The PDK used here is ASAP7 with modified .lib files: the timing, capacitance and power values were changed, while the .lef, .gds and wire RC files are unchanged. All results below are for the modified .lib, and differ from what the original PDK gives.

$ cat config.mk
export PLATFORM = asap7
export DESIGN_NAME = multicycle_sequencer
export DESIGN_NICKNAME = d
export VERILOG_FILES = /design/src/rtl/multicycle_sequencer.sv
export SDC_FILE = /design/constraint.sdc
export NUM_CORES = 1
export LEC_CHECK = 0
export BUFFER_PORTS_ARGS = -buffer_cell BUFx4_ASAP7_75t_R
export CORE_MARGIN = 1
export CORE_UTILIZATION = 25
export CORNER = WC
export CTS_BUF_LIST = BUFx8_ASAP7_75t_R
export DETAILED_ROUTE_END_ITERATION = 10
export PLACE_DENSITY = 0.58
export SYNTH_ARGS = -nofsm -noshare
export SYNTH_HDL_FRONTEND = slang
export SYNTH_SLANG_ARGS = --single-unit
export WC_NLDM_LIB_FILES = /design/modified/asap7sc7p5t_AO_RVT_SS_nldm_211120.lib /design/modified/asap7sc7p5t_INVBUF_RVT_SS_nldm_220122.lib /design/modified/asap7sc7p5t_OA_RVT_SS_nldm_211120.lib /design/modified/asap7sc7p5t_SIMPLE_RVT_SS_nldm_211120.lib /design/modified/asap7sc7p5t_SEQ_RVT_SS_nldm_220123.lib
$ cat constraint.sdc
# times in ps, capacitances in fF
create_clock -name clk -period 541 [get_ports clk]
set_clock_uncertainty 10 [all_clocks]
set_input_delay 81.15 -clock clk [delete_from_list [all_inputs] [get_ports clk]]
set_output_delay 81.15 -clock clk [all_outputs]
set_load 1 [all_outputs]
$ cat src/rtl/multicycle_sequencer.sv
// Multi-cycle FETCH/DECODE/EXEC/MEM/WB control FSM for the KGP-miniRISC core.
// Optional build macro PERF_CNT_EN adds saturating cycle_cnt/instr_cnt outputs.
module multicycle_sequencer #(
  parameter logic [5:0] HALT_OPCODE = 6'h3F,
  parameter logic [7:0] MEM_TIMEOUT = 8'd64
) (
  input  logic       clk,
  input  logic       rst,
  input  logic       start,
  input  logic [5:0] opcode,
  input  logic [1:0] reg_write,
  input  logic       mem_read,
  input  logic       mem_write,
  input  logic [1:0] branch,
  input  logic       zero_flag,
  input  logic       imem_ready,
  input  logic       dmem_ready,
  output logic       imem_req,
  output logic       ir_load,
  output logic       dmem_req,
  output logic       dmem_we,
  output logic       alu_en,
  output logic       rf_we,
  output logic [1:0] rf_we_sel,
  output logic       pc_load,
  output logic       pc_sel,
  output logic       busy,
  output logic       halted,
  output logic       fault
`ifdef PERF_CNT_EN
  ,
  output logic [31:0] cycle_cnt,
  output logic [31:0] instr_cnt
`endif
);

  localparam logic [2:0] S_IDLE   = 3'd0;
  localparam logic [2:0] S_FETCH  = 3'd1;
  localparam logic [2:0] S_DECODE = 3'd2;
  localparam logic [2:0] S_EXEC   = 3'd3;
  localparam logic [2:0] S_MEM    = 3'd4;
  localparam logic [2:0] S_WB     = 3'd5;
  localparam logic [2:0] S_HALT   = 3'd6;
  localparam logic [2:0] S_FAULT  = 3'd7;

  logic [2:0] state_q, state_d;
  logic [7:0] wait_q, wait_d;
  logic       timeout_hit;
  logic       taken;

  assign timeout_hit = (MEM_TIMEOUT != 8'd0) && (wait_q == (MEM_TIMEOUT - 8'd1));

  always_comb begin
    case (branch)
      2'b01:   taken = 1'b1;
      2'b10:   taken = zero_flag;
      2'b11:   taken = ~zero_flag;
      default: taken = 1'b0;
    endcase
  end

  always_comb begin
    state_d   = state_q;
    wait_d    = wait_q;
    imem_req  = 1'b0;
    ir_load   = 1'b0;
    dmem_req  = 1'b0;
    dmem_we   = 1'b0;
    alu_en    = 1'b0;
    rf_we     = 1'b0;
    rf_we_sel = 2'b00;
    pc_load   = 1'b0;
    pc_sel    = 1'b0;
    busy      = 1'b0;
    halted    = 1'b0;
    fault     = 1'b0;
    case (state_q)
      S_IDLE: begin
        if (start) state_d = S_FETCH;
      end
      S_FETCH: begin
        imem_req = 1'b1;
        busy     = 1'b1;
        if (imem_ready) begin
          ir_load = 1'b1;
          state_d = S_DECODE;
        end else if (timeout_hit) begin
          state_d = S_FAULT;
        end else begin
          wait_d = wait_q + 8'd1;
        end
      end
      S_DECODE: begin
        busy    = 1'b1;
        state_d = (opcode == HALT_OPCODE) ? S_HALT : S_EXEC;
      end
      S_EXEC: begin
        alu_en = 1'b1;
        busy   = 1'b1;
        // Branch resolution takes priority over any memory or write-back flags.
        if (branch != 2'b00) begin
          pc_load = 1'b1;
          pc_sel  = taken;
          state_d = S_FETCH;
        end else if (mem_read || mem_write) begin
          state_d = S_MEM;
        end else if (reg_write != 2'b00) begin
          state_d = S_WB;
        end else begin
          pc_load = 1'b1;
          state_d = S_FETCH;
        end
      end
      S_MEM: begin
        dmem_req = 1'b1;
        dmem_we  = mem_write;
        busy     = 1'b1;
        if (dmem_ready) begin
          if (mem_read) begin
            state_d = S_WB;
          end else begin
            pc_load = 1'b1;
            state_d = S_FETCH;
          end
        end else if (timeout_hit) begin
          state_d = S_FAULT;
        end else begin
          wait_d = wait_q + 8'd1;
        end
      end
      S_WB: begin
        rf_we     = 1'b1;
        rf_we_sel = reg_write;
        pc_load   = 1'b1;
        busy      = 1'b1;
        state_d   = S_FETCH;
      end
      S_HALT:  halted = 1'b1;
      default: fault  = 1'b1;
    endcase
    // Every wait window starts counting from zero.
    if ((state_d != state_q) && ((state_d == S_FETCH) || (state_d == S_MEM))) wait_d = 8'd0;
  end

  always_ff @(posedge clk) begin
    if (rst) begin
      state_q <= S_IDLE;
      wait_q  <= 8'd0;
    end else begin
      state_q <= state_d;
      wait_q  <= wait_d;
    end
  end

`ifdef PERF_CNT_EN
  logic [31:0] cycle_cnt_q, cycle_cnt_d;
  logic [31:0] instr_cnt_q, instr_cnt_d;

  always_comb begin
    cycle_cnt_d = cycle_cnt_q;
    instr_cnt_d = instr_cnt_q;
    if (busy && (cycle_cnt_q != 32'hFFFF_FFFF))    cycle_cnt_d = cycle_cnt_q + 32'd1;
    if (pc_load && (instr_cnt_q != 32'hFFFF_FFFF)) instr_cnt_d = instr_cnt_q + 32'd1;
  end

  always_ff @(posedge clk) begin
    if (rst) begin
      cycle_cnt_q <= 32'd0;
      instr_cnt_q <= 32'd0;
    end else begin
      cycle_cnt_q <= cycle_cnt_d;
      instr_cnt_q <= instr_cnt_d;
    end
  end

  assign cycle_cnt = cycle_cnt_q;
  assign instr_cnt = instr_cnt_q;
`endif

endmodule

$ cat asap7_excerpts/config.mk
# Excerpt of asap7/config.mk
# The design's config.mk overrides what is set with ?=.
export DONT_USE_CELLS          = *x1p*_ASAP7* *xp*_ASAP7*
export DONT_USE_CELLS          += SDF* ICG*
export PLACE_DENSITY ?= 0.60
export MIN_ROUTING_LAYER       ?= M2
export MIN_CLK_ROUTING_LAYER   ?= M4
export MAX_ROUTING_LAYER       ?= M7
$ cat asap7_excerpts/tech.lef
# Excerpt of asap7/lef/asap7_tech_1x_201209.lef
LAYER M1
  TYPE ROUTING ;
  DIRECTION VERTICAL ;
  PITCH 0.036 ;
  WIDTH 0.018 ;
END M1
LAYER M2
  TYPE ROUTING ;
  DIRECTION HORIZONTAL ;
  WIDTH 0.018 ;
  PITCH 0.045 0.036 ;
END M2
LAYER M3
  TYPE ROUTING ;
  DIRECTION VERTICAL ;
  PITCH 0.036 ;
  WIDTH 0.018 ;
END M3
LAYER M4
  TYPE ROUTING ;
  DIRECTION HORIZONTAL ;
  PITCH 0.048 ;
  WIDTH 0.024 ;
END M4
LAYER M5
  TYPE ROUTING ;
  DIRECTION VERTICAL ;
  PITCH 0.048 ;
  WIDTH 0.024 ;
END M5
LAYER M6
  TYPE ROUTING ;
  DIRECTION HORIZONTAL ;
  PITCH 0.064 ;
  WIDTH 0.032 ;
END M6
LAYER M7
  TYPE ROUTING ;
  DIRECTION VERTICAL ;
  PITCH 0.064 ;
  WIDTH 0.032 ;
  TYPE ROUTING ;
  DIRECTION VERTICAL ;
END M7
# Excerpt of asap7/lef/asap7sc7p5t_28_R_1x_220121a.lef
SITE asap7sc7p5t
  CLASS CORE ;
  SIZE 0.054 BY 0.270 ;
END asap7sc7p5t
$ cat asap7_excerpts/setRC.tcl
# Excerpt of asap7/setRC.tcl
# kohm/um and fF/um, for estimates until the routed wires are extracted.
set_layer_rc -layer M2 -resistance 4.62311E-02 -capacitance 1.84542E-01
set_layer_rc -layer M3 -resistance 3.63251E-02 -capacitance 1.53955E-01
set_layer_rc -layer M4 -resistance 2.03083E-02 -capacitance 1.89434E-01
set_layer_rc -layer M5 -resistance 1.93005E-02 -capacitance 1.71593E-01
set_layer_rc -layer M6 -resistance 1.18619E-02 -capacitance 1.76146E-01
set_layer_rc -layer M7 -resistance 1.25311E-02 -capacitance 1.47030E-01
set_wire_rc -signal -resistance 3.23151E-02 -capacitance 1.73323E-01
set_wire_rc -clock -resistance 5.13971E-02 -capacitance 1.44549E-01
$ cat asap7_excerpts/modified/cells.lib
/* modified .lib: these are not the original PDK's values */
/* An excerpt, not the whole library; the values are the modified ones that the flow read. It holds,
   for a selection of cell families, the type with the most instances after synthesis. It also
   covers part of the worst setup path after synthesis. Delay tables are given for some arcs of that
   path, cut to the rows and columns near its slews and loads. Of an arc's conditions, only those
   that set its delay on the path are kept. The other tables are samples, cut to their first index
   points. Units and nominal conditions, the same in each file, are given once. Other cells,
   attributes and tables are omitted. */
/* /design/modified/asap7sc7p5t_AO_RVT_SS_nldm_211120.lib (modified) */
library (asap7sc7p5t_AO_RVT_SS_nldm_211120) {
  delay_model : table_lookup;
  capacitive_load_unit (1,ff);
  leakage_power_unit : "1pW";
  time_unit : "1ps";
  voltage_unit : "1V";
  nom_voltage : 0.63;
  lu_table_template (delay_template_7x7_x1) {
    variable_1 : input_net_transition;
    variable_2 : total_output_net_capacitance;
  }
  cell (AO221x1_ASAP7_75t_R) {
    area : 0.1458;
    pin (Y) {
      direction : output;
      function : "(A1 * A2) + (B1 * B2) + (C)";
      max_capacitance : 46.08;
      timing () {
        related_pin : "A2";
        timing_sense : positive_unate;
        timing_type : combinational;
        when : "(A1 * !B1 * !B2 * !C)";
        cell_rise (delay_template_7x7_x1) {
          index_1 ("80, 160, 320");
          index_2 ("0.72, 1.44, 2.88, 5.76");
          values ( \
            "55.4418, 61.3492, 71.512, 90.4373", \
            "69.6102, 75.7562, 86.1768, 105.046", \
            "90.7883, 97.4585, 108.309, 127.582" \
          );
        }
      }
      timing () {
        related_pin : "C";
        timing_sense : positive_unate;
        timing_type : combinational;
        when : "(A1 * !A2 * !B1 * !B2)";
        cell_rise (delay_template_7x7_x1) {
          index_1 ("20, 40");
          index_2 ("0.72, 1.44, 2.88");
          values ( \
            "30.4303, 35.5176, 44.9881", \
            "37.3059, 42.3987, 51.8729" \
          );
        }
      }
    }
    pin (A1) {
      direction : input;
      capacitance : 0.480871;
    }
    pin (A2) {
      direction : input;
      capacitance : 0.445135;
    }
    pin (B1) {
      direction : input;
      capacitance : 0.532022;
    }
    pin (B2) {
      direction : input;
      capacitance : 0.496167;
    }
    pin (C) {
      direction : input;
      capacitance : 0.492685;
    }
  }
  cell (AOI21x1_ASAP7_75t_R) {
    area : 0.11664;
    leakage_power () {
      value : 3943.12;
    }
    pin (Y) {
      direction : output;
      function : "(!A1 * !B) + (!A2 * !B)";
      max_capacitance : 23.04;
    }
    pin (A1) {
      direction : input;
      capacitance : 1.1324;
    }
    pin (A2) {
      direction : input;
      capacitance : 0.973887;
    }
    pin (B) {
      direction : input;
      capacitance : 1.17298;
    }
  }
}
/* /design/modified/asap7sc7p5t_INVBUF_RVT_SS_nldm_220122.lib (modified) */
library (asap7sc7p5t_INVBUF_RVT_SS_nldm_211120) {
  lu_table_template (delay_template_7x7_x1) {
    variable_1 : input_net_transition;
    variable_2 : total_output_net_capacitance;
  }
  cell (BUFx2_ASAP7_75t_R) {
    area : 0.0729;
    leakage_power () {
      value : 2564.82;
    }
    pin (Y) {
      direction : output;
      function : "A";
      max_capacitance : 92.16;
    }
    pin (A) {
      direction : input;
      capacitance : 0.43559;
    }
  }
  cell (BUFx3_ASAP7_75t_R) {
    area : 0.08748;
    pin (Y) {
      direction : output;
      function : "A";
      max_capacitance : 92.16;
      timing () {
        related_pin : "A";
        timing_sense : positive_unate;
        timing_type : combinational;
        cell_fall (delay_template_7x7_x1) {
          index_1 ("20, 40");
          index_2 ("5.76, 11.52, 23.04");
          values ( \
            "40.3043, 50.605, 70.1285", \
            "47.4611, 57.7576, 77.142" \
          );
        }
      }
    }
    pin (A) {
      direction : input;
      capacitance : 0.505428;
    }
  }
  cell (INVx1_ASAP7_75t_R) {
    area : 0.04374;
    leakage_power () {
      value : 1096.09;
    }
    pin (Y) {
      direction : output;
      function : "!A";
      max_capacitance : 46.08;
    }
    pin (A) {
      direction : input;
      capacitance : 0.532465;
    }
  }
  cell (INVx2_ASAP7_75t_R) {
    area : 0.05832;
    pin (Y) {
      direction : output;
      function : "!A";
      max_capacitance : 92.16;
      timing () {
        related_pin : "A";
        timing_sense : negative_unate;
        timing_type : combinational;
        cell_rise (delay_template_7x7_x1) {
          index_1 ("10, 20, 40");
          index_2 ("1.44, 2.88");
          values ( \
            "13.4604, 19.3117", \
            "17.7489, 23.8481", \
            "23.4977, 32.0328" \
          );
        }
      }
    }
    pin (A) {
      direction : input;
      capacitance : 1.02061;
    }
  }
}
/* /design/modified/asap7sc7p5t_OA_RVT_SS_nldm_211120.lib (modified) */
library (asap7sc7p5t_OA_RVT_SS_nldm_211120) {
  lu_table_template (delay_template_7x7_x1) {
    variable_1 : input_net_transition;
    variable_2 : total_output_net_capacitance;
  }
  cell (OA211x2_ASAP7_75t_R) {
    area : 0.11664;
    leakage_power () {
      value : 4242.52;
    }
    pin (Y) {
      direction : output;
      function : "(A1 * B * C) + (A2 * B * C)";
      max_capacitance : 92.16;
      timing () {
        related_pin : "A1";
        timing_sense : positive_unate;
        timing_type : combinational;
        cell_rise (delay_template_7x7_x1) {
          index_1 ("5, 10, 20");
          index_2 ("1.44, 2.88");
          values ( \
            "46.914, 55.0044", \
            "48.6345, 56.7051", \
            "52.3065, 60.4006" \
          );
        }
      }
    }
    pin (A1) {
      direction : input;
      capacitance : 0.330338;
    }
    pin (A2) {
      direction : input;
      capacitance : 0.351424;
    }
    pin (B) {
      direction : input;
      capacitance : 0.266408;
    }
    pin (C) {
      direction : input;
      capacitance : 0.273864;
    }
  }
}
/* /design/modified/asap7sc7p5t_SIMPLE_RVT_SS_nldm_211120.lib (modified) */
library (asap7sc7p5t_SIMPLE_RVT_SS_nldm_211120) {
  lu_table_template (delay_template_7x7_x1) {
    variable_1 : input_net_transition;
    variable_2 : total_output_net_capacitance;
  }
  power_lut_template (power_template_7x7_x1) {
    variable_1 : input_transition_time;
    variable_2 : total_output_net_capacitance;
  }
  cell (AND3x1_ASAP7_75t_R) {
    area : 0.08748;
    leakage_power () {
      value : 2623.57;
    }
    pin (Y) {
      direction : output;
      function : "(A * B * C)";
      max_capacitance : 46.08;
      internal_power () {
        related_pin : "C";
        rise_power (power_template_7x7_x1) {
          index_1 ("5, 10, 20");
          index_2 ("0.72, 1.44");
          values ( \
            "0.0525011, 0.0544521", \
            "0.0512482, 0.0531558", \
            "0.0495029, 0.0512897" \
          );
        }
      }
    }
    pin (A) {
      direction : input;
      capacitance : 0.614508;
    }
    pin (B) {
      direction : input;
      capacitance : 0.572469;
    }
    pin (C) {
      direction : input;
      capacitance : 0.571584;
    }
  }
  cell (AND4x1_ASAP7_75t_R) {
    area : 0.10206;
    pin (Y) {
      direction : output;
      function : "(A * B * C * D)";
      max_capacitance : 46.08;
      timing () {
        related_pin : "A";
        timing_sense : positive_unate;
        timing_type : combinational;
        cell_rise (delay_template_7x7_x1) {
          index_1 ("20, 40");
          index_2 ("2.88, 5.76");
          values ( \
            "88.878, 117.838", \
            "97.2008, 126.299" \
          );
        }
      }
    }
    pin (A) {
      direction : input;
      capacitance : 0.619428;
    }
    pin (B) {
      direction : input;
      capacitance : 0.572254;
    }
    pin (C) {
      direction : input;
      capacitance : 0.568186;
    }
    pin (D) {
      direction : input;
      capacitance : 0.589659;
    }
  }
  cell (NAND2x1_ASAP7_75t_R) {
    area : 0.08748;
    leakage_power () {
      value : 2325.37;
    }
    pin (Y) {
      direction : output;
      function : "(!A) + (!B)";
      max_capacitance : 46.08;
      timing () {
        related_pin : "A";
        timing_sense : negative_unate;
        timing_type : combinational;
        cell_rise (delay_template_7x7_x1) {
          index_1 ("5, 10");
          index_2 ("0.72, 1.44");
          values ( \
            "17.0587, 22.4678", \
            "18.9325, 24.388" \
          );
        }
      }
    }
    pin (A) {
      direction : input;
      capacitance : 0.721421;
    }
    pin (B) {
      direction : input;
      capacitance : 0.721066;
    }
  }
  cell (NOR2x1_ASAP7_75t_R) {
    area : 0.08748;
    leakage_power () {
      value : 2096.42;
    }
    pin (Y) {
      direction : output;
      function : "(!A * !B)";
      max_capacitance : 46.08;
      timing () {
        related_pin : "A";
        timing_sense : negative_unate;
        timing_type : combinational;
        cell_rise (delay_template_7x7_x1) {
          index_1 ("5, 10, 20");
          index_2 ("0.72, 1.44, 2.88");
          values ( \
            "13.6658, 18.2229, 27.2376", \
            "15.2653, 19.8562, 28.9079", \
            "18.0342, 22.6594, 31.7662" \
          );
        }
      }
    }
    pin (A) {
      direction : input;
      capacitance : 0.846185;
    }
    pin (B) {
      direction : input;
      capacitance : 0.860089;
    }
  }
  cell (OR3x1_ASAP7_75t_R) {
    area : 0.08748;
    leakage_power () {
      value : 2307.34;
    }
    pin (Y) {
      direction : output;
      function : "(A) + (B) + (C)";
      max_capacitance : 46.08;
      timing () {
        related_pin : "A";
        timing_sense : positive_unate;
        timing_type : combinational;
        cell_rise (delay_template_7x7_x1) {
          index_1 ("20, 40");
          index_2 ("1.44, 2.88, 5.76");
          values ( \
            "43.1464, 56.7917, 84.0074", \
            "51.1176, 65.0143, 92.2753" \
          );
        }
      }
      internal_power () {
        related_pin : "C";
        rise_power (power_template_7x7_x1) {
          index_1 ("5, 10");
          index_2 ("0.72, 1.44, 2.88");
          values ( \
            "0.0622109, 0.0644423, 0.0662023", \
            "0.0609675, 0.0631995, 0.065078" \
          );
        }
      }
    }
    pin (A) {
      direction : input;
      capacitance : 0.61508;
    }
    pin (B) {
      direction : input;
      capacitance : 0.572211;
    }
    pin (C) {
      direction : input;
      capacitance : 0.572795;
    }
  }
  cell (XNOR2x2_ASAP7_75t_R) {
    area : 0.16038;
    leakage_power () {
      value : 7051.91;
    }
    pin (Y) {
      direction : output;
      function : "(A * B) + (!A * !B)";
      max_capacitance : 92.16;
      timing () {
        related_pin : "A";
        timing_sense : positive_unate;
        timing_type : combinational;
        when : "B";
        cell_rise (delay_template_7x7_x1) {
          index_1 ("5, 10");
          index_2 ("1.44, 2.88, 5.76");
          values ( \
            "33.5149, 39.7001, 50.3871", \
            "34.9058, 41.0932, 51.7812" \
          );
        }
      }
    }
    pin (A) {
      direction : input;
      capacitance : 0.929257;
    }
    pin (B) {
      direction : input;
      capacitance : 0.884555;
    }
  }
}
/* /design/modified/asap7sc7p5t_SEQ_RVT_SS_nldm_220123.lib (modified) */
library (asap7sc7p5t_SEQ_RVT_SS_nldm_220123) {
  lu_table_template (delay_template_7x7) {
    variable_1 : input_net_transition;
    variable_2 : total_output_net_capacitance;
  }
  power_lut_template (passive_power_template_7x1) {
    variable_1 : input_transition_time;
  }
  cell (DFFHQNx1_ASAP7_75t_R) {
    area : 0.2916;
    leakage_power () {
      value : 4218.64;
    }
    pin (QN) {
      direction : output;
      function : "IQN";
      max_capacitance : 46.08;
      timing () {
        related_pin : "CLK";
        timing_sense : non_unate;
        timing_type : rising_edge;
        cell_fall (delay_template_7x7) {
          index_1 ("5, 10");
          index_2 ("0.72, 1.44");
          values ( \
            "95.1418, 106.607", \
            "97.6436, 109.103" \
          );
        }
      }
    }
    pin (CLK) {
      direction : input;
      capacitance : 0.35731;
      internal_power () {
        when : "(!D * !QN)";
        fall_power (passive_power_template_7x1) {
          index_1 ("5, 10");
          values ( \
            "0.496432, 0.494119" \
          );
        }
      }
    }
    pin (D) {
      direction : input;
      capacitance : 0.419781;
    }
    ff (IQN,IQNN) {
      clocked_on : "CLK";
      next_state : "!D";
    }
  }
}
(results with the modified .lib)
## The excerpt's cells in the synthesized netlist

Instances and area:

| cell type | number | area of all instances (sq um) |
|---|---|---|
| AND3x1 | 19 | 1.662 |
| OR3x1 | 15 | 1.312 |
| AND4x1 | 12 | 1.225 |
| INVx1 | 12 | 0.525 |
| DFFHQNx1 | 11 | 3.208 |
| OA211x2 | 10 | 1.166 |
| NOR2x1 | 8 | 0.700 |
| BUFx2 | 7 | 0.510 |
| AOI21x1 | 6 | 0.700 |
| AO221x1 | 3 | 0.437 |
| NAND2x1 | 3 | 0.262 |
| XNOR2x2 | 2 | 0.321 |
| INVx2 | 2 | 0.117 |
| BUFx3 | 1 | 0.087 |
| other types (18) | 37 | 4.841 |
| all cells | 148 | 17.073 |

## Cell delays on the worst setup path before layout

OpenSTA, ideal clock, no wires.

| launch | value |
|---|---|
| path kind | reg-to-reg |
| clock arrival at the launching flip-flop | 0.0 ps |

Arc by arc:

| cell type | timing arc | transitions | input slew (ps) | load (fF) | cell delay (ps) | output arrival (ps) |
|---|---|---|---|---|---|---|
| DFFHQNx1 | CLK -> QN | rise -> fall | 0.0 | 0.51 | 89.2 | 89.2 |
| BUFx3 | A -> Y | fall -> fall | 38.3 | 6.54 | 48.2 | 137.5 |
| INVx2 | A -> Y | fall -> rise | 30.1 | 1.67 | 21.8 | 159.3 |
| OR3x1 | A -> Y | rise -> rise | 25.0 | 5.28 | 81.5 | 240.8 |
| AO221x1 | A2 -> Y | rise -> rise | 117.2 | 1.74 | 70.2 | 311.0 |
| AND4x1 | A -> Y | rise -> rise | 36.5 | 4.48 | 111.9 | 422.9 |
| AND5x1 | C -> Y | rise -> rise | 109.7 | 0.49 | 109.4 | 532.3 |
| AO221x1 | C -> Y | rise -> rise | 35.7 | 0.42 | 33.7 | 566.0 |

| at the end point | value |
|---|---|
| data arrival time | 566.0 ps |
| required time | 490.5 ps |
| path slack | -75.4 ps |

(results with the modified .lib)
==> results.json <==
{
  "m4WireLength_um": 29,
  "total_power_w": 0.0000579,
  "cts_tree": "done",
  "grt_max_degree": 19,
  "grt_pass1_wl_um": 704,
  "grt_pass1_vias": 1542,
  "track_usage_pct": 4.97,
  "synth_area_per_cell_um2": 0.115,
  "gr-total-overflow": 0,
  "crit_chain": "OR4x2 > OR3x1 > AO221x1 > AND3x1 > AO21x1 > BUFx6f",
  "mostFrequentLayoutCells": "BUFx3 (39), BUFx4 (29), AND3x1 (19)",
  "drt-pass1-iter-count": 3,
  "wl_um": 443,
  "status": "finished, violations left",
  "area_growth_pct": 55.2,
  "die_area_um2": 105,
  "wire_per_inst_um": 1.58,
  "rsz0062_at_grt": "yes",
  "top_layer": "M5",
  "setup_slack_ps": -79.1,
  "critPathLaunch": "wait_q[2]$_SDFFE_PP0P_",
  "cp.depth": 6,
  "fp.dieW_um": 10.3,
  "cap_violations": 0,
  "finalCritPeriodShare_pct": 115,
  "viasPerCell": 6.05,
  "p_leak_nw": 706,
  "crit_buf_inv": 1,
  "tightest_slew_ps": 88.0,
  "fillers": 351,
  "num_vias": 1695,
  "drtIter0Drc": 38,
  "die_y_um": 10.3,
  "cts_buffer_depth": 2,
  "cts-htree-levels": 1,
  "dp_hpwl_um": 339,
  "dr_wl_m3_um": 190,
  "start_util_pct": 25.7,
  "worstPathArrival_ps": 529,
  "ios": 31,
  "cp.required_ps": 450,
  "multi_input_area_um2": 12.8,
  "worstSetupStartpointType": "register",
  "cts_hold_buf": 0,
  "yosysWarnings": 1,
  "r2r_slack_ps": -59,
  "cpMaxStageDelayCell": "OR4x2",
  "max_freq_ghz": 1.61,
  "syn_inst": 148,
  "cp-end-kind": "output port",
  "final_antenna_net_count": 0,
  "rr_endpoint": "wait_q[6]$_SDFFE_PP0P_",
  "n_antenna_cell": 0,
  "syn-num-nets": 166,
  "vdd.ir_drop.worst_mv": 0.625,
  "maxSlewHeadroom_pct": 72.5,
  "rows": 30,
  "drc": 0,
  "drive_above_1_share_pct": 54.5,
  "crit_fanout": 2,
  "failed_checks": "negative setup slack",
  "tns_ps": -549,
  "rr_worst_depth": 7,
  "setup_viol": 10,
  "root_buffer": "BUFx8",
  "ys_ff_latch": 11,
  "fin_crit_ps": 620,
  "synth_ff_type": "DFFHQNx1",
  "clock_latency_ps": 61,
  "path_class": "register to output port",
  "hold_slack_ps": 31.7,
  "nNetsFinal": 239,
  "m2Wirelength_um": 207,
  "pwr_density_cell_nw_per_um2": 2190,
  "core_um2": 66.5,
  "layout_commonest_cell": "BUFx3",
  "path_clk_slew_ps": 17,
  "cp_top_family": "simple AND/OR/NAND/NOR gates",
  "min_from": "rst",
  "portBuffers": 30,
  "cts_buffers": 3,
  "placedInstanceArea_um2": 25.0,
  "clock_sinks": 11,
  "synth_cell_types": 32,
  "hp-class": "primary input to register",
  "maxSlewViolCount": 0,
  "finalHoldViolations": 0,
  "async_flop_share_pct": 0,
  "timing.rr.start": "wait_q[2]$_SDFFE_PP0P_",
  "routabilityCongestion": 0.534,
  "finalInstanceArea_um2": 26.5,
  "netlist_area_um2": 17.1,
  "crit_end": "pc_load",
  "seq_area_um2": 3.21,
  "seq_area_frac_synth_pct": 18.8,
  "slowest_delay_ps": 114
}
stage by stage:
stage	util (%)	setup slack (ps)	std cells
2_1_floorplan	-	-73.5	148
3_3_place_gp	37.6	-47.1	270
3_5_place_dp	37.6	-49.4	270
4_1_cts	39.5	-78.3	279
5_1_grt	39.8	-92.7	280
6_report	39.8	-79.1	280
registers in the layout, indices dropped and copies added, names as in the netlist:
signal / cells
state_q: 3
wait_q: 8
worst min-delay path by stage:
stage                                 end  cells after the start
finish              state_q[2]$_SDFF_PP0_                      2
global placement    state_q[2]$_SDFF_PP0_                      2
global route        state_q[2]$_SDFF_PP0_                      2
CTS                 state_q[2]$_SDFF_PP0_                      2
detailed placement  state_q[2]$_SDFF_PP0_                      2
floorplan           state_q[2]$_SDFF_PP0_                      2
layer usage:
layer | vias up | track usage [%]
M1 | 702 | -
M2 | 880 | 13.3
M3 | 95 | 8.65
M4 | 18 | 0.898
M5 | 0 | 1.44
M6 | 0 | 0
M7 | - | 0
where the power goes:
| group | internal, W | switching (W) |
|---|---|---|
| Clock | 0.00000916 | 0.00000599 |
| Combinational | 0.00000869 | 0.0000109 |
| Sequential | 0.0000221 | 0.000000399 |
cells by family (layout without fill, tap and decap cells):
| kind of cell | after synthesis | count (layout) | synth area share [%] |
|---|---|---|---|
| AO/OA/AOI/OAI | 37 | 37 | 29.9 |
| XOR/XNOR | 3 | 3 | 2.82 |
| buffers and inverters | 23 | 94 | 8.11 |
| flip-flops | 11 | 11 | 18.8 |
| AND/OR/NAND/NOR | 74 | 75 | 40.4 |
what timing repair did:
| action | in CTS | in global routing |
|---|---|---|
| endpoints found under the setup margin | 10 | 11 |
| setup buffers | 4 | 1 |
| pin swaps | 8 | 5 |
| gates cloned | 1 | 0 |
| gates resized for setup | 6 | 2 |
Yosys cell counts, types with 2 or more instances:
cell | n | area (um^2)
NAND2x1 | 3 | 0.262
AO221x1 | 3 | 0.437
OA211x2 | 10 | 1.17
AND2x2 | 6 | 0.525
AO21x1 | 2 | 0.175
OR3x1 | 15 | 1.31
OR2x2 | 4 | 0.350
OA21x2 | 4 | 0.408
INVx1 | 12 | 0.525
AO211x2 | 4 | 0.933
DFFHQNx1 | 11 | 3.21
AOI21x1 | 6 | 0.700
OA22x2 | 2 | 0.292
INVx2 | 2 | 0.117
XNOR2x2 | 2 | 0.321
NOR2x1 | 8 | 0.700
BUFx2 | 7 | 0.510
AOI211x1 | 2 | 0.350
AND4x1 | 12 | 1.22
OR4x1 | 3 | 0.306
AND3x1 | 19 | 1.66
final cells by class:
type / instances / share of cell area, %
clock buffers: 3 / 1.98
clock inverters: 1 / 0.165
inverters: 14 / 2.42
multi-input cells: 115 / 48.3
flip-flops and latches: 11 / 12.1
well taps: 60 / 6.60
repair buffers: 76 / 28.5
worst register-to-register path: stages (launching register included):
cell      delay (ps)
DFFHQNx1         108
OR4x2            114
OR3x1             80
AO221x1           53
BUFx3             33
AO33x2            78
AND4x1            53
OR3x1             62
Note: power is estimated with default switching activity, not from simulation.
